## src/rtl/multicycle_control_sequencer.sv

```systemverilog
// multicycle_control_sequencer
// Multicycle control FSM for the 8-bit processor. Steps one 16-bit instruction
// through FETCH, DECODE, EXEC, MEM and WB, handshakes with instruction/data
// memories that may insert wait states, and drives the datapath control strobes.
module multicycle_control_sequencer (
    input  logic        clk,
    input  logic        reset,
    input  logic        run,
    output logic        imem_req,
    input  logic        imem_ready,
    input  logic [15:0] imem_rdata,
    input  logic        dmem_ready,
    input  logic        equality,
    output logic        ir_load,
    output logic        pc_en,
    output logic [1:0]  pc_src,
    output logic        RegWrite,
    output logic        MemRead,
    output logic        MemWrite,
    output logic        AluSrc,
    output logic        MemtoReg,
    output logic        r2Chooser,
    output logic [2:0]  AluControl,
    output logic        illegal,
    output logic [2:0]  state,
    output logic [15:0] retired
);

    typedef enum logic [2:0] {
        S_IDLE   = 3'd0,
        S_FETCH  = 3'd1,
        S_DECODE = 3'd2,
        S_EXEC   = 3'd3,
        S_MEM    = 3'd4,
        S_WB     = 3'd5,
        S_TRAP   = 3'd6
    } state_t;

    // Instruction class derived from the captured opcode/funct.
    typedef enum logic [2:0] {
        K_RTYPE = 3'd0,
        K_ADDI  = 3'd1,
        K_LW    = 3'd2,
        K_SW    = 3'd3,
        K_BEQ   = 3'd4,
        K_J     = 3'd5,
        K_BAD   = 3'd6
    } kind_t;

    localparam logic [3:0] OP_RTYPE = 4'b0000;
    localparam logic [3:0] OP_ADDI  = 4'b0100;
    localparam logic [3:0] OP_LW    = 4'b1011;
    localparam logic [3:0] OP_SW    = 4'b1111;
    localparam logic [3:0] OP_BEQ   = 4'b1000;
    localparam logic [3:0] OP_J     = 4'b0010;

    state_t      state_q;
    state_t      after_retire;
    logic [3:0]  op_p0;
    logic [2:0]  funct_p0;
    logic        illegal_q;
    logic [15:0] retired_q;
    kind_t       kind;
    logic        fetch_done;
    logic        retire;
    logic        unused_rdata;

    function automatic kind_t classify(input logic [3:0] op, input logic [2:0] funct);
        kind_t k;
        case (op)
            OP_RTYPE: k = (funct == 3'b110) ? K_BAD : K_RTYPE;
            OP_ADDI:  k = K_ADDI;
            OP_LW:    k = K_LW;
            OP_SW:    k = K_SW;
            OP_BEQ:   k = K_BEQ;
            OP_J:     k = K_J;
            default:  k = K_BAD;
        endcase
        return k;
    endfunction

    function automatic logic [2:0] alu_code(input kind_t k, input logic [2:0] funct);
        logic [2:0] code;
        code = 3'b000;
        if (k == K_BEQ) begin
            code = 3'b111;
        end else if (k == K_RTYPE) begin
            case (funct)
                3'b000:  code = 3'b000;  // ADD
                3'b010:  code = 3'b001;  // SUB
                3'b100:  code = 3'b010;  // AND
                3'b101:  code = 3'b011;  // OR
                3'b001:  code = 3'b100;  // EOR
                3'b011:  code = 3'b101;  // BIC
                3'b111:  code = 3'b110;  // RSB
                default: code = 3'b000;
            endcase
        end
        return code;
    endfunction

    // Only the opcode and funct fields steer control; the rest belongs to the datapath.
    assign unused_rdata = ^imem_rdata[11:3];

    assign kind         = classify(op_p0, funct_p0);
    assign fetch_done   = (state_q == S_FETCH) && imem_ready;
    assign after_retire = run ? S_FETCH : S_IDLE;

    // Retire strobe: the final cycle of each instruction class.
    always_comb begin
        retire = 1'b0;
        case (state_q)
            S_DECODE: retire = (kind == K_J);
            S_EXEC:   retire = (kind == K_BEQ);
            S_MEM:    retire = (kind == K_SW) && dmem_ready;
            S_WB:     retire = 1'b1;
            default:  retire = 1'b0;
        endcase
    end

    // Opcode and funct latched on the accepted fetch; data-only, so no reset.
    always_ff @(posedge clk) begin
        if (fetch_done) begin
            op_p0    <= imem_rdata[15:12];
            funct_p0 <= imem_rdata[2:0];
        end
    end

    // Sequencer state, sticky trap flag and retired-instruction counter.
    always_ff @(posedge clk) begin
        if (reset) begin
            state_q   <= S_IDLE;
            illegal_q <= 1'b0;
            retired_q <= 16'h0000;
        end else begin
            if (retire) begin
                retired_q <= retired_q + 16'd1;
            end
            case (state_q)
                S_IDLE: begin
                    if (run) begin
                        state_q <= S_FETCH;
                    end
                end
                S_FETCH: begin
                    if (imem_ready) begin
                        state_q <= S_DECODE;
                    end
                end
                S_DECODE: begin
                    if (kind == K_BAD) begin
                        state_q   <= S_TRAP;
                        illegal_q <= 1'b1;
                    end else if (kind == K_J) begin
                        state_q <= after_retire;
                    end else begin
                        state_q <= S_EXEC;
                    end
                end
                S_EXEC: begin
                    if ((kind == K_LW) || (kind == K_SW)) begin
                        state_q <= S_MEM;
                    end else if (kind == K_BEQ) begin
                        state_q <= after_retire;
                    end else begin
                        state_q <= S_WB;
                    end
                end
                S_MEM: begin
                    if (dmem_ready) begin
                        state_q <= (kind == K_LW) ? S_WB : after_retire;
                    end
                end
                S_WB: begin
                    state_q <= after_retire;
                end
                S_TRAP: begin
                    state_q <= S_TRAP;
                end
                default: begin
                    state_q <= S_IDLE;
                end
            endcase
        end
    end

    // Control strobes decoded from the current state and the captured instruction.
    always_comb begin
        imem_req   = 1'b0;
        ir_load    = 1'b0;
        pc_en      = 1'b0;
        pc_src     = 2'b00;
        RegWrite   = 1'b0;
        MemRead    = 1'b0;
        MemWrite   = 1'b0;
        AluSrc     = 1'b0;
        MemtoReg   = 1'b0;
        r2Chooser  = 1'b0;
        AluControl = 3'b000;
        case (state_q)
            S_FETCH: begin
                imem_req = 1'b1;
                ir_load  = imem_ready;
                pc_en    = imem_ready;
            end
            S_DECODE: begin
                if (kind == K_J) begin
                    pc_en  = 1'b1;
                    pc_src = 2'b10;
                end
            end
            S_EXEC: begin
                AluControl = alu_code(kind, funct_p0);
                AluSrc     = (kind == K_ADDI) || (kind == K_LW) || (kind == K_SW);
                r2Chooser  = (kind == K_ADDI) || (kind == K_LW) || (kind == K_SW) ||
                             (kind == K_BEQ);
                if ((kind == K_BEQ) && equality) begin
                    pc_en  = 1'b1;
                    pc_src = 2'b01;
                end
            end
            S_MEM: begin
                MemRead  = (kind == K_LW);
                MemWrite = (kind == K_SW);
            end
            S_WB: begin
                RegWrite = 1'b1;
                MemtoReg = (kind == K_LW);
            end
            default: begin
            end
        endcase
    end

    assign illegal = illegal_q;
    assign state   = state_q;
    assign retired = retired_q;

endmodule

```

## config.mk

```make
export PLATFORM = ihp-sg13g2
export DESIGN_NAME = multicycle_control_sequencer
export DESIGN_NICKNAME = d
export VERILOG_FILES = /design/src/rtl/multicycle_control_sequencer.sv
export SDC_FILE = /design/constraint.sdc
export NUM_CORES = 1
export LEC_CHECK = 0
export BUFFER_PORTS_ARGS = -buffer_cell sg13g2_buf_2
export CAP_MARGIN = 10
export CORE_ASPECT_RATIO = 1.1
export CORE_MARGIN = 35
export CORE_UTILIZATION = 57
export DETAILED_ROUTE_END_ITERATION = 7
export HOLD_SLACK_MARGIN = 0.1
export PLACE_DENSITY_LB_ADDON = 0.2
export SLEW_MARGIN = 20
export SYNTH_ARGS = -nofsm -noshare
export SYNTH_HDL_FRONTEND = slang
export SYNTH_SLANG_ARGS = --single-unit
export TNS_END_PERCENT = 5
```

## constraint.sdc

```tcl
create_clock -name clk -period 1.78 [get_ports clk]
set_input_delay 0.178 -clock clk [delete_from_list [all_inputs] [get_ports clk]]
set_output_delay 0.178 -clock clk [all_outputs]
set_load 0.005 [all_outputs]
```

## After elaboration in Yosys (flattened, before gate mapping)

Cells that the tools add are included.

- Register bits after elaboration: 27
- Input port bits: 22
- Output and inout port bits: 34
- Word-level logic and storage cells: 76

- $add $sub $neg: 1
- Equal/unequal tests: 27
- Multiplexer cells: 31
- Reductions and logical operators: 12

Operators by type and width:

| kind | number |
|---|---|
| $pmux 3 s6 | 2 |
| $mux 3 | 11 |
| $eq 3x3->1 const B | 10 |
| $pmux 3 s7 | 1 |
| $eq 3x2->1 const B | 6 |
| $add 16x1->16 const B | 1 |
| $eq 4x4->1 const B | 3 |
| $mux 1 | 12 |
| $eq 3x1->1 const B | 3 |
| $logic_not 3->1 | 2 |
| $ne 2x2->1 const B | 3 |
| $eq 4x2->1 const B | 1 |
| $eq 4x3->1 const B | 1 |
| $logic_not 4->1 | 1 |
| $logic_or 1x1->1 | 4 |
| $mux 2 | 2 |
| $pmux 1 s4 | 1 |
| $pmux 2 s2 | 1 |
| $logic_and 1x1->1 | 3 |
| $pmux 1 s3 | 1 |
| $reduce_and 3->1 | 1 |
| $reduce_and 2->1 | 1 |

## Depth between registers and ports, before layout

Gate-level depths: netlist of run 1.

- Depth in word-level cells: 8
- Depth in mapped cells: 7
- Gate-level depth less buffers: 5

## Worst setup path before layout of run 1

Ideal clock, no wire load.

- Path type: register to register
- Start point: register state_q[2], in the netlist state[2]
- End point: register retired_q[9], in the netlist retired[9]
- Setup time: 0.122 ns
- Arrival time: 1.074 ns
- Data required time: 1.658 ns
- Setup slack: 0.584 ns
- Cell stages (with the launch flop): 7
- Path buffers: 1
- Period minus slack after synthesis: 1.196 ns
- Path through: dfrbpq_1 buf_8 nand3b_1 nor3_2 nor4_2 nor4_2 mux2_1

- Word-level cells in the longest chain between the ends: 2
- Elaborated cells between the ends (all ways): 5
- Classes of those cells: 4 x eq/ne; 1 x mux

RTL lines:

| item | line | RTL |
|---|---|---|
| start, declared | 57 | `state_t state_q;` |
| start signal, assigned | 155 | `state_q <= after_retire;` |
| start signal, assigned | 164 | `state_q <= after_retire;` |
| start signal, assigned | 171 | `state_q <= (kind == K_LW) ? S_WB : after_retire;` |
| $eq 3x3->1 / $eq 3x2->1 (equally long branches) | 112 | `case (state_q)` |
| $pmux 1 s4 * | 112 |  |
| end signal, assigned | 137 | `retired_q <= retired_q + 16'd1;` |
| end, declared | 62 | `logic [15:0] retired_q;` |

Mark *: on every way between the ends. The rest lies on a longest branch, timed or not.
A chain may end at the register's enable or synchronous reset.

## Worst setup path in the final report of run 1

- Start point: register state_q[2], in the netlist state[2]
- End point: register retired_q[3], in the netlist retired[3]

The elaborated chain is that of the path after synthesis.

==> results of run 1 <==
==> state kept, by name, indices dropped and copies added (netlist names) <==
register,count
funct_p0,3
state,3
illegal,1
op_p0,4
retired,16
==> placed cells by master, fill, tap and decap left out, drive strengths merged <==
cell type and count:
and3 1, nand4 7, nor4 5, a21oi 20, and2 7, tiehi 27
or2 8, nand2 11, nand3b 4, nand3 8, a21o 2, o21ai 23
or3 14, nor2 8, nand2b 13, inv 11, a221oi 3, mux2 8
nor3 9, nor2b 4, buf 64, dfrbpq 27
==> cells by family after synthesis <==
family	Yosys count
simple gates	99
other cells	1
mux	8
compound gates	48
flops	27
buf+inv	20
==> worst reg2reg max path: cells and delay by family, from the launching register on <==
kind            cells  stage delay (ns)
simple gates        4             0.67
compound gates      1             0.06
flops               1             0.22
buf+inv             3             0.50
==> path summary, 6_finish.rpt <==
check / start / to / slack (ns) / depth (start not counted)
min: reset / illegal / 0.15 / 2
min reg2reg: illegal / illegal / 0.29 / 2
max reg2reg: state[2] / retired[3] / 0.21 / 8
max: state[2] / retired[3] / 0.21 / 8
==> report_power, final <==
group / total [W] / switching, W / internal, W
clock network: 0.000227 / 0.000121 / 0.000106
registers: 0.00108 / 0.000101 / 0.000980
logic: 0.000561 / 0.000296 / 0.000265
==> per-layer routing <==
layer	global-route usage [%]	vias up	wire length, um
Metal4	0	0	20
Metal3	6.55	8	2850
Metal1	-	875	-
Metal5	0	-	0
Metal2	10.1	674	3500
==> layout make-up <==
cell class / instances / area, um2 / share of cell area (%)
Clock inverter: 1 / 5.44 / 0.145
Sequential cell: 27 / 1320 / 35.2
Inverter: 10 / 54.4 / 1.45
Tie cell: 27 / 196 / 5.21
Clock buffer: 5 / 72.6 / 1.93
Timing Repair Buffer: 59 / 512 / 13.6
Multi-Input combinational cell: 155 / 1600 / 42.5
==> per-stage QoR <==
step / cell area [um2] / total power, W / hold WS, ns / instances
floorplan: 3280 / 0.00151 / 0.278 / 229
global placement: 3680 / 0.00164 / 0.278 / 278
detailed placement: 3680 / 0.00165 / 0.283 / 278
CTS: 3760 / 0.00188 / 0.138 / 284
global route: 3760 / 0.00196 / 0.140 / 284
finish: 3760 / 0.00187 / 0.145 / 284
==> summary.md, run 1 <==
| Metric | Value |
|---|---|
| # resized after CTS | 0 |
| HPWL Detailed | approximately 5400 um |
| Lkg Pwr | about 96 nW |
| Vias in the first global route | between 1000 and 1500 |
| Synth cell types | 27 |
| Initial DRT Pass Iterations | 4 |
| XOR/XNOR Fraction of Synth Area | 0% |
| Slowest CP cell | nor4_2 |
| Top-count cell post-synth | dfrbpq_1 |
| Synth Warn # | 1 |
| Max transition margin | between 80 and 90% |
| Mapped Cells | 203 |
| Global-route wire length before repair | about 10000 um |
| Core Util, Final | 74.7% |
| Worst endpoint required time | 1.85 ns |
| Delay-heaviest family, CP | simple AND/OR/NAND/NOR gates |
| Fill cells | between 200 and 300 |
| Pwr dens | between 400 and 500 nW/um2 |
| Post-synth top area share | 42.7% |
| TritonCTS clock tree | done |
| Ys flop type | dfrbpq_1 |
| Clock Sinks | 27 |
| Sum Neg Setup Slack | 0 ns |
| CTS buffer count | 5 |
| # IOs | 56 |
| CTS Buffer Depth | 2 |
| Worst hold path type | in -> reg |
| Status | complete, no violations |
| Peak supply drop | ~5.6 mV |
| Chip height | about 150 um |
| 1st-iter DRT viols | roughly 110 |
| Final-stage net count | between 300 and 400 |
| Synthesis-to-finish area growth | 21.5% |
| Root Buffer | buf_4 |
| Pre-CTS setup slack | 0.224 ns |
| Setup crit start kind | register |
| Initial cell density of the core | between 60% and 70% |
| WS Path Type | reg -> reg |
| Final setup fails | 0 |
| Max-Cap Viols | 0 |
| Buf/Inv on CP | 3 |
| Drt wl/cell | between 20 and 25 um |
| Number of diodes | 0 |
| Detail Route Antenna Nets | 0 |
| Most common cell on crit path | buf_1 |
| Port Buf Inserts | 46 |
| N_taps | 0 |
| Yosys top cell by area | dfrbpq_1 |
| Compound-Gate Fraction of Synth Area | about 15% |
| Post-CTS setup buffer count | 0 |
| Final Hold Vio Count | 0 |
| Number of vias per cell | ~5.5 |
| Peak Freq | ~640 MHz |
| Overall routing resource usage | approximately 4.1% |
| Clock transition at path regs | 0.05 ns |
| Grt total ovfl | 0 |
| Routed vias | about 1600 |
| Slack of the critical path | about 0.21 ns |
| Max-fanout violation count | 0 |
| Placeable Area | ~5000 um2 |
| Crit-path cells | buf_1, nand2b_1, nor2_1, nor4_2, buf_1, buf_1, or3_1, a21oi_1 |
| Crit end category | register |
| Mux cell area share after synthesis | 4.69% |
| Sequential area share after synthesis | a little over two fifths |
| H-tree Lvls | 2 |
| Max stage delay on crit path | between 0.3 and 0.4 ns |
| Synth top cells by count | dfrbpq_1 (27), o21ai_1 (23), a21oi_1 (20) |
| Top cells by area, synth | dfrbpq_1 (43%), o21ai_1 (6.7%), a21oi_1 (5.9%) |
| Avg Inst Size Synth | 15.2 um2 |
| Synth Cell Area | 3100 um2 |
| Clock latency on the worst-skew pair | roughly 0.19 ns |
| Critical path peak fanout | 8 |
| Final period util | 88.3% |
| RSZ-0062 raised after global routing | no |
| Largest net degree at the start of global routing | 9 |
| Share of layout cells above drive strength 1 | roughly a fifth |
| Simple-gate share of the synthesized area | between 30% and 40% |
| Drt total wl | 6380 um |
| Routability cong. | approximately 0.52 |
| Main combinational cell family by area after synthesis | simple AND/OR/NAND/NOR gates |
| Max Slew Vio Count | 0 |
| Clock Skew | approximately 0.0048 ns |
| Hold Buf Count CTS | 0 |
| DRC | 0 |
| Worst slew pin tran | approximately 0.41 ns |
| Die W | about 140 um |
| Yosys reg bits | 27 |
| Die area | approximately 21000 um2 |
| Initial antenna violation count | 0 |
| Row cnt | 19 |
| Worst Path Arrival | between 1.5 and 2 ns |
| Post-layout min period | around 1.6 ns |
Power figures use the tool's default switching activity.
==> inputs of run 2 (changes only) <==
--- a/config.mk
+++ b/config.mk
@@ -7,9 +7,9 @@
 export LEC_CHECK = 0
 export BUFFER_PORTS_ARGS = -buffer_cell sg13g2_buf_2
 export CAP_MARGIN = 10
-export CORE_ASPECT_RATIO = 1.1
+export CORE_ASPECT_RATIO = 1.75
 export CORE_MARGIN = 35
-export CORE_UTILIZATION = 57
+export CORE_UTILIZATION = 45
 export DETAILED_ROUTE_END_ITERATION = 7
 export HOLD_SLACK_MARGIN = 0.1
 export PLACE_DENSITY_LB_ADDON = 0.2
==> run 2 against run 1 <==
Core utilization down 18 points. Critical path depth down 1. Cell area up 0.29%. Clock-buffer cell count unchanged. Critical endpoint is now AluControl[2]. Sequential share of layout area down 0.10 points.
==> summary.md, run 2 (synthesis results as in run 1) <==
| Metric | Value |
|---|---|
| Status | complete, no violations |
| Peak supply drop | 10.1 mV (+79%) |
| Commonest non-fill, non-tap cells in the layout | buf_2 (48), dfrbpq_1 (27), tiehi (27), o21ai_1 (23), a21oi_1 (20) |
| Final period util | 86.4% (-1.9 points) |
| Clock Sinks | 27 (unchanged) |
| Largest net degree at the start of global routing | 9 (unchanged) |
| Pwr dens | 503 nW/um2 (+1.2%) |
| Final Cell Area | 3770 um2 (+0.29%) |
| # resized after CTS | 0 (unchanged) |
| Max transition margin | 85.1% (+1.6 points) |
| Routed vias | 1581 (+1.5%) |
| CTS Buffer Depth | 2 (unchanged) |
| Overall routing resource usage | 4.03% (-0.043 points) |
| TritonCTS clock tree | done |
| Grt total ovfl | 0 (unchanged) |
| Initial antenna violation count | 0 (unchanged) |
| Setup crit start kind | register |
| Max-Cap Viols | 0 (unchanged) |
| Placed Instance Area | 3690 um2 (+0.30%) |
| Initial DRT Pass Iterations | 4 (unchanged) |
| Die area | 23800 um2 (+15%) |
| Placeable Area | 6600 um2 (+31%) |
| Detail Route Antenna Nets | 0 (unchanged) |
| Final setup fails | 0 (unchanged) |
| Max FFs per register | 16 (unchanged) |
| Synthesis-to-finish area growth | 21.9% |
| Final-stage net count | 308 (+0.33%) |
| Routability cong. | 0.525 (+1.3%) |
| Vias in the first global route | 1575 (+6.9%) |
| CTS buffer count | 5 (unchanged) |
| Worst Path Arrival | 1.36 ns (-0.29 ns) |
| Clock transition at path regs | 0.05 ns (about the same) |
| Hold Buf Count CTS | 0 (unchanged) |
| DRC | 0 (unchanged) |
| Clock latency on the worst-skew pair | 0.20 ns (about the same) |
| Drt total wl | 6980 um (+9.4%) |
| N_taps | 0 (unchanged) |
| Sum Neg Setup Slack | 0 ns (unchanged) |
| Critical path peak fanout | 6 (-2) |
| Global-route wire length before repair | 10800 um (+11%) |
| Max Slew Vio Count | 0 (unchanged) |
| Chip height | 180 um (+22%) |
| Crit end category | output port |
| Worst slew pin tran | 0.373 ns (-0.0403 ns) |
| Post-layout min period | 1.54 ns (-0.0335 ns) |
| Number of diodes | 0 (unchanged) |
| Lkg Pwr | 184 nW (+92%) |
| Drt wl/cell | 24.5 um (+9.0%) |
| Core Util, Final | 57.1% (-18 points) |
| Worst endpoint required time | 1.60 ns (-0.25 ns) |
| H-tree Lvls | 2 (unchanged) |
| Worst hold path type | in -> reg |
| Row cnt | 28 (+9) |
| Max-fanout violation count | 0 (unchanged) |
| Initial cell density of the core | 46.9% (-15 points) |
| Port Buf Inserts | 46 (unchanged) |
| HPWL Detailed | 5850 um (+9.3%) |
| Number of vias per cell | 5.55 (+1.2%) |
| Die W | 133 um (-5.4%) |
| Leading cell type in the layout, fill and taps excluded | buf_2 |
| WS Path Type | reg -> out |
| Fill cells | 415 (+65%) |
| Post-CTS setup buffer count | 0 (unchanged) |
| 1st-iter DRT viols | 54 (-50%) |
| Final Hold Vio Count | 0 (unchanged) |
| Peak Freq | 650 MHz (+2.2%) |
| Clock Skew | 0.00463 ns (-0.000185 ns) |
| RSZ-0062 raised after global routing | no |
| # IOs | 56 (unchanged) |
| Root Buffer | buf_4 |
| Share of layout cells above drive strength 1 | 20.0% (+0.63 points) |
run 2: cell count changes in the layout (fill, tap and decap cells not counted):
cell,change
buf_1,-1
buf_2,+2
run 2: layer usage:
| metal | global-route usage, % | vias up | wire, um |
|---|---|---|---|
| Metal1 | - | 878 | - |
| Metal2 | 11.3 | 689 | 4140 |
| Metal4 | 0 | 0 | 66 |
| Metal3 | 5.53 | 14 | 2770 |
| Metal5 | 0 | - | 0 |
run 2: worst paths after layout:
kind / startpoint / endpoint / cells past startpoint / slack (ns)
max reg2reg: state[2] / retired[15] / 7 / 0.34
min: reset / retired[8] / 2 / 0.15
max: state[2] / AluControl[2] / 7 / 0.24
min reg2reg: illegal / illegal / 2 / 0.31
run 2: critical path, stage by stage (launching register included):
cell      delay [ns]
dfrbpq_1        0.22
buf_2           0.12
nand3b_1        0.24
nand2b_1        0.14
nor3_1          0.20
nand3_1         0.12
nand2b_1        0.05
buf_2           0.08
run 2: cell type report:
| class | count | area, um2 | area share [%] |
|---|---|---|---|
| Inverter | 10 | 54.4 | 1.44 |
| Sequential cell | 27 | 1320 | 35.1 |
| Multi-Input combinational cell | 155 | 1600 | 42.4 |
| Clock buffer | 5 | 72.6 | 1.92 |
| Tie cell | 27 | 196 | 5.19 |
| Clock inverter | 1 | 5.44 | 0.144 |
| Timing Repair Buffer | 60 | 523 | 13.9 |
run 2: where the power goes:
group          total (W)  switching, W  internal (W)
logic           0.000581      0.000312      0.000269
registers        0.00108     0.0000983      0.000978
clock network   0.000240      0.000134      0.000106
total            0.00190      0.000544       0.00135
run 2: per-stage QoR:
step           std cells  hold WS [ns]  setup slack [ns]  total power [W]
2_1_floorplan        229         0.278             0.584          0.00151
3_3_place_gp         279         0.285             0.377          0.00166
3_5_place_dp         279         0.292             0.339          0.00167
4_1_cts              285         0.144             0.247          0.00191
5_1_grt              285         0.145            0.0735          0.00201
6_report             285         0.145             0.242          0.00190
==> inputs of run 3 (changes only) <==
--- a/config.mk
+++ b/config.mk
@@ -9,9 +9,11 @@
 export CAP_MARGIN = 10
 export CORE_ASPECT_RATIO = 1.75
 export CORE_MARGIN = 35
-export CORE_UTILIZATION = 45
+export CORE_UTILIZATION = 35
+export CTS_CLUSTER_SIZE = 6
 export DETAILED_ROUTE_END_ITERATION = 7
 export HOLD_SLACK_MARGIN = 0.1
+export MAX_ROUTING_LAYER = Metal4
 export PLACE_DENSITY_LB_ADDON = 0.2
 export SLEW_MARGIN = 20
 export SYNTH_ARGS = -nofsm -noshare
==> run 3 against run 2 <==
Global-route usage up 0.94 points. Highest routed layer unchanged. Clock power decreased by 3%. Flip-flop and latch count stayed put. Clock-buffer cell count stayed put. Core utilization fell by 13 points. Cell area decreased by 0.29%. Critical endpoint unchanged. Routed wire length is 3.8% higher. Die area rose by 15%.
==> summary.md, run 3 (synthesis results as in run 1) <==
| Metric | Value |
|---|---|
| Worst hold path type | in -> reg |
| Final Cell Area | 3760 um2 (-0.29%) |
| Sum Neg Setup Slack | 0 ns (unchanged) |
| Critical path peak fanout | 8 (+2) |
| Placed Instance Area | 3680 um2 (-0.29%) |
| CTS buffer count | 5 (unchanged) |
| Worst slew pin tran | 0.423 ns (+0.0500 ns) |
| Synthesis-to-finish area growth | 21.5% |
| Max transition margin | 83.1% (-2.0 points) |
| Die area | 27400 um2 (+15%) |
| Final Hold Vio Count | 0 (unchanged) |
| Peak Freq | 668 MHz (+2.8%) |
| Commonest non-fill, non-tap cells in the layout | buf_2 (46), dfrbpq_1 (27), tiehi (27), o21ai_1 (23), a21oi_1 (20) |
| Max FFs per register | 16 (unchanged) |
| Sequential cell area | 1320 um2 (unchanged) |
| Hold path start | reset |
| Share of layout cells above drive strength 1 | 19.4% (-0.63 points) |
| # IOs | 56 (unchanged) |
| Die W | 141 um (+6.3%) |
| Routed vias | 1648 (+4.2%) |
| Initial cell density of the core | 36.0% (-11 points) |
| Critical Path Start | state[0] |
| RSZ-0062 raised after global routing | no |
| Post-layout min period | 1.50 ns (-0.0421 ns) |
| Initial DRT Pass Iterations | 4 (unchanged) |
| Chip height | 194 um (+8.2%) |
| 1st-iter DRT viols | 48 (-11%) |
| Routability cong. | 0.668 (+27%) |
| Clock transition at path regs | 0.05 ns (about the same) |
| Max Slew Vio Count | 0 (unchanged) |
| Post-CTS setup buffer count | 0 (unchanged) |
| Reg2Reg Setup Slack | 0.31 ns (-0.03 ns) |
| Number of diodes | 0 (unchanged) |
| Clock Skew | 0.00650 ns (+0.00188 ns) |
| Largest net degree at the start of global routing | 9 (unchanged) |
| # resized after CTS | 0 (unchanged) |
| Lkg Pwr | 310 nW (+68%) |
| Reg2reg start | retired[1] |
| Pre-CTS setup slack | 0.326 ns (-0.0125 ns) |
| Final-stage net count | 307 (-0.32%) |
| N_taps | 0 (unchanged) |
| Root Buffer | buf_4 |
| Worst Path Arrival | 1.32 ns (-0.04 ns) |
| Area of the multi-input gates | 1600 um2 (unchanged) |
| Drt total wl | 7240 um (+3.8%) |
| Slack of the critical path | 0.284 ns (+0.0421 ns) |
| Final period util | 84.0% (-2.4 points) |
| Worst endpoint required time | 1.60 ns (about the same) |
| Setup crit start kind | register |
| Placeable Area | 8590 um2 (+30%) |
| CTS Buffer Depth | 2 (unchanged) |
| Grt total ovfl | 0 (unchanged) |
| H-tree Lvls | 2 (unchanged) |
| Initial antenna violation count | 0 (unchanged) |
| Core Util, Final | 43.8% (-13 points) |
| WS Path Type | reg -> out |
| Pwr dens | 501 nW/um2 (-0.38%) |
| Leading cell type in the layout, fill and taps excluded | buf_2 |
| Port Buf Inserts | 46 (unchanged) |
| Hold Buf Count CTS | 0 (unchanged) |
| Row cnt | 32 (+14%) |
| Crit end category | output port |
| Vias in the first global route | 1656 (+5.1%) |
| Status | complete, no violations |
| Max-fanout violation count | 0 (unchanged) |
| Overall routing resource usage | 4.97% (+0.94 points) |
| Detail Route Antenna Nets | 0 (unchanged) |
| Drt wl/cell | 25.5 um (+4.2%) |
| Clock Sinks | 27 (unchanged) |
| Fill cells | 567 (+37%) |
| Peak supply drop | 3.92 mV (-61%) |
| HPWL Detailed | 6060 um (+3.5%) |
| Final setup fails | 0 (unchanged) |
| TritonCTS clock tree | done |
| Clock latency on the worst-skew pair | 0.20 ns (about the same) |
| Global-route wire length before repair | 11200 um (+3.7%) |
| Max-Cap Viols | 0 (unchanged) |
| DRC | 0 (unchanged) |
| Number of vias per cell | 5.80 (+4.6%) |
[run 3: layer usage]
layer | routed length [um] | up-vias | global-route usage, %
Metal4 | 132 | 0 | 0
Metal2 | 3960 | 740 | 9.23
Metal3 | 3150 | 32 | 5.55
Metal1 | - | 876 | -
Metal5 | 0 | - | -
[run 3: power breakdown]
group	switching [W]	internal, W	total, W
Clock	0.000128	0.000106	0.000234
Sequential	0.000102	0.000979	0.00108
Combinational	0.000304	0.000265	0.000569
[run 3: worst paths after layout]
check	endpoint	depth (start not counted)
worst max-delay path	AluControl[2]	7
worst min-delay path	illegal	2
worst max register to register	retired[15]	5
worst min register to register	illegal	2
[run 3: metrics by stage]
stage / power (W) / instances / hold WS, ns
floorplan: 0.00151 / 229 / 0.278
global placement: 0.00166 / 278 / 0.283
detailed placement: 0.00167 / 278 / 0.296
CTS: 0.00191 / 284 / 0.162
global route: 0.00200 / 284 / 0.167
finish: 0.00189 / 284 / 0.158
[run 3: final cells by class]
class	count	share of cell area, %
clock buffer	5	1.93
clock inverter	1	0.145
inverter	10	1.45
multi-input combinational	155	42.5
sequential	27	35.2
tie	27	5.21
timing repair buffer	59	13.6
[run 3: critical path, stage by stage (launching register included)]
cell and delay (ns):
dfrbpq_1 0.27, nand3b_1 0.15, buf_1 0.13, nand2b_1 0.09, nor3_1 0.21, nand3_1 0.13
nand2b_1 0.06, buf_2 0.08
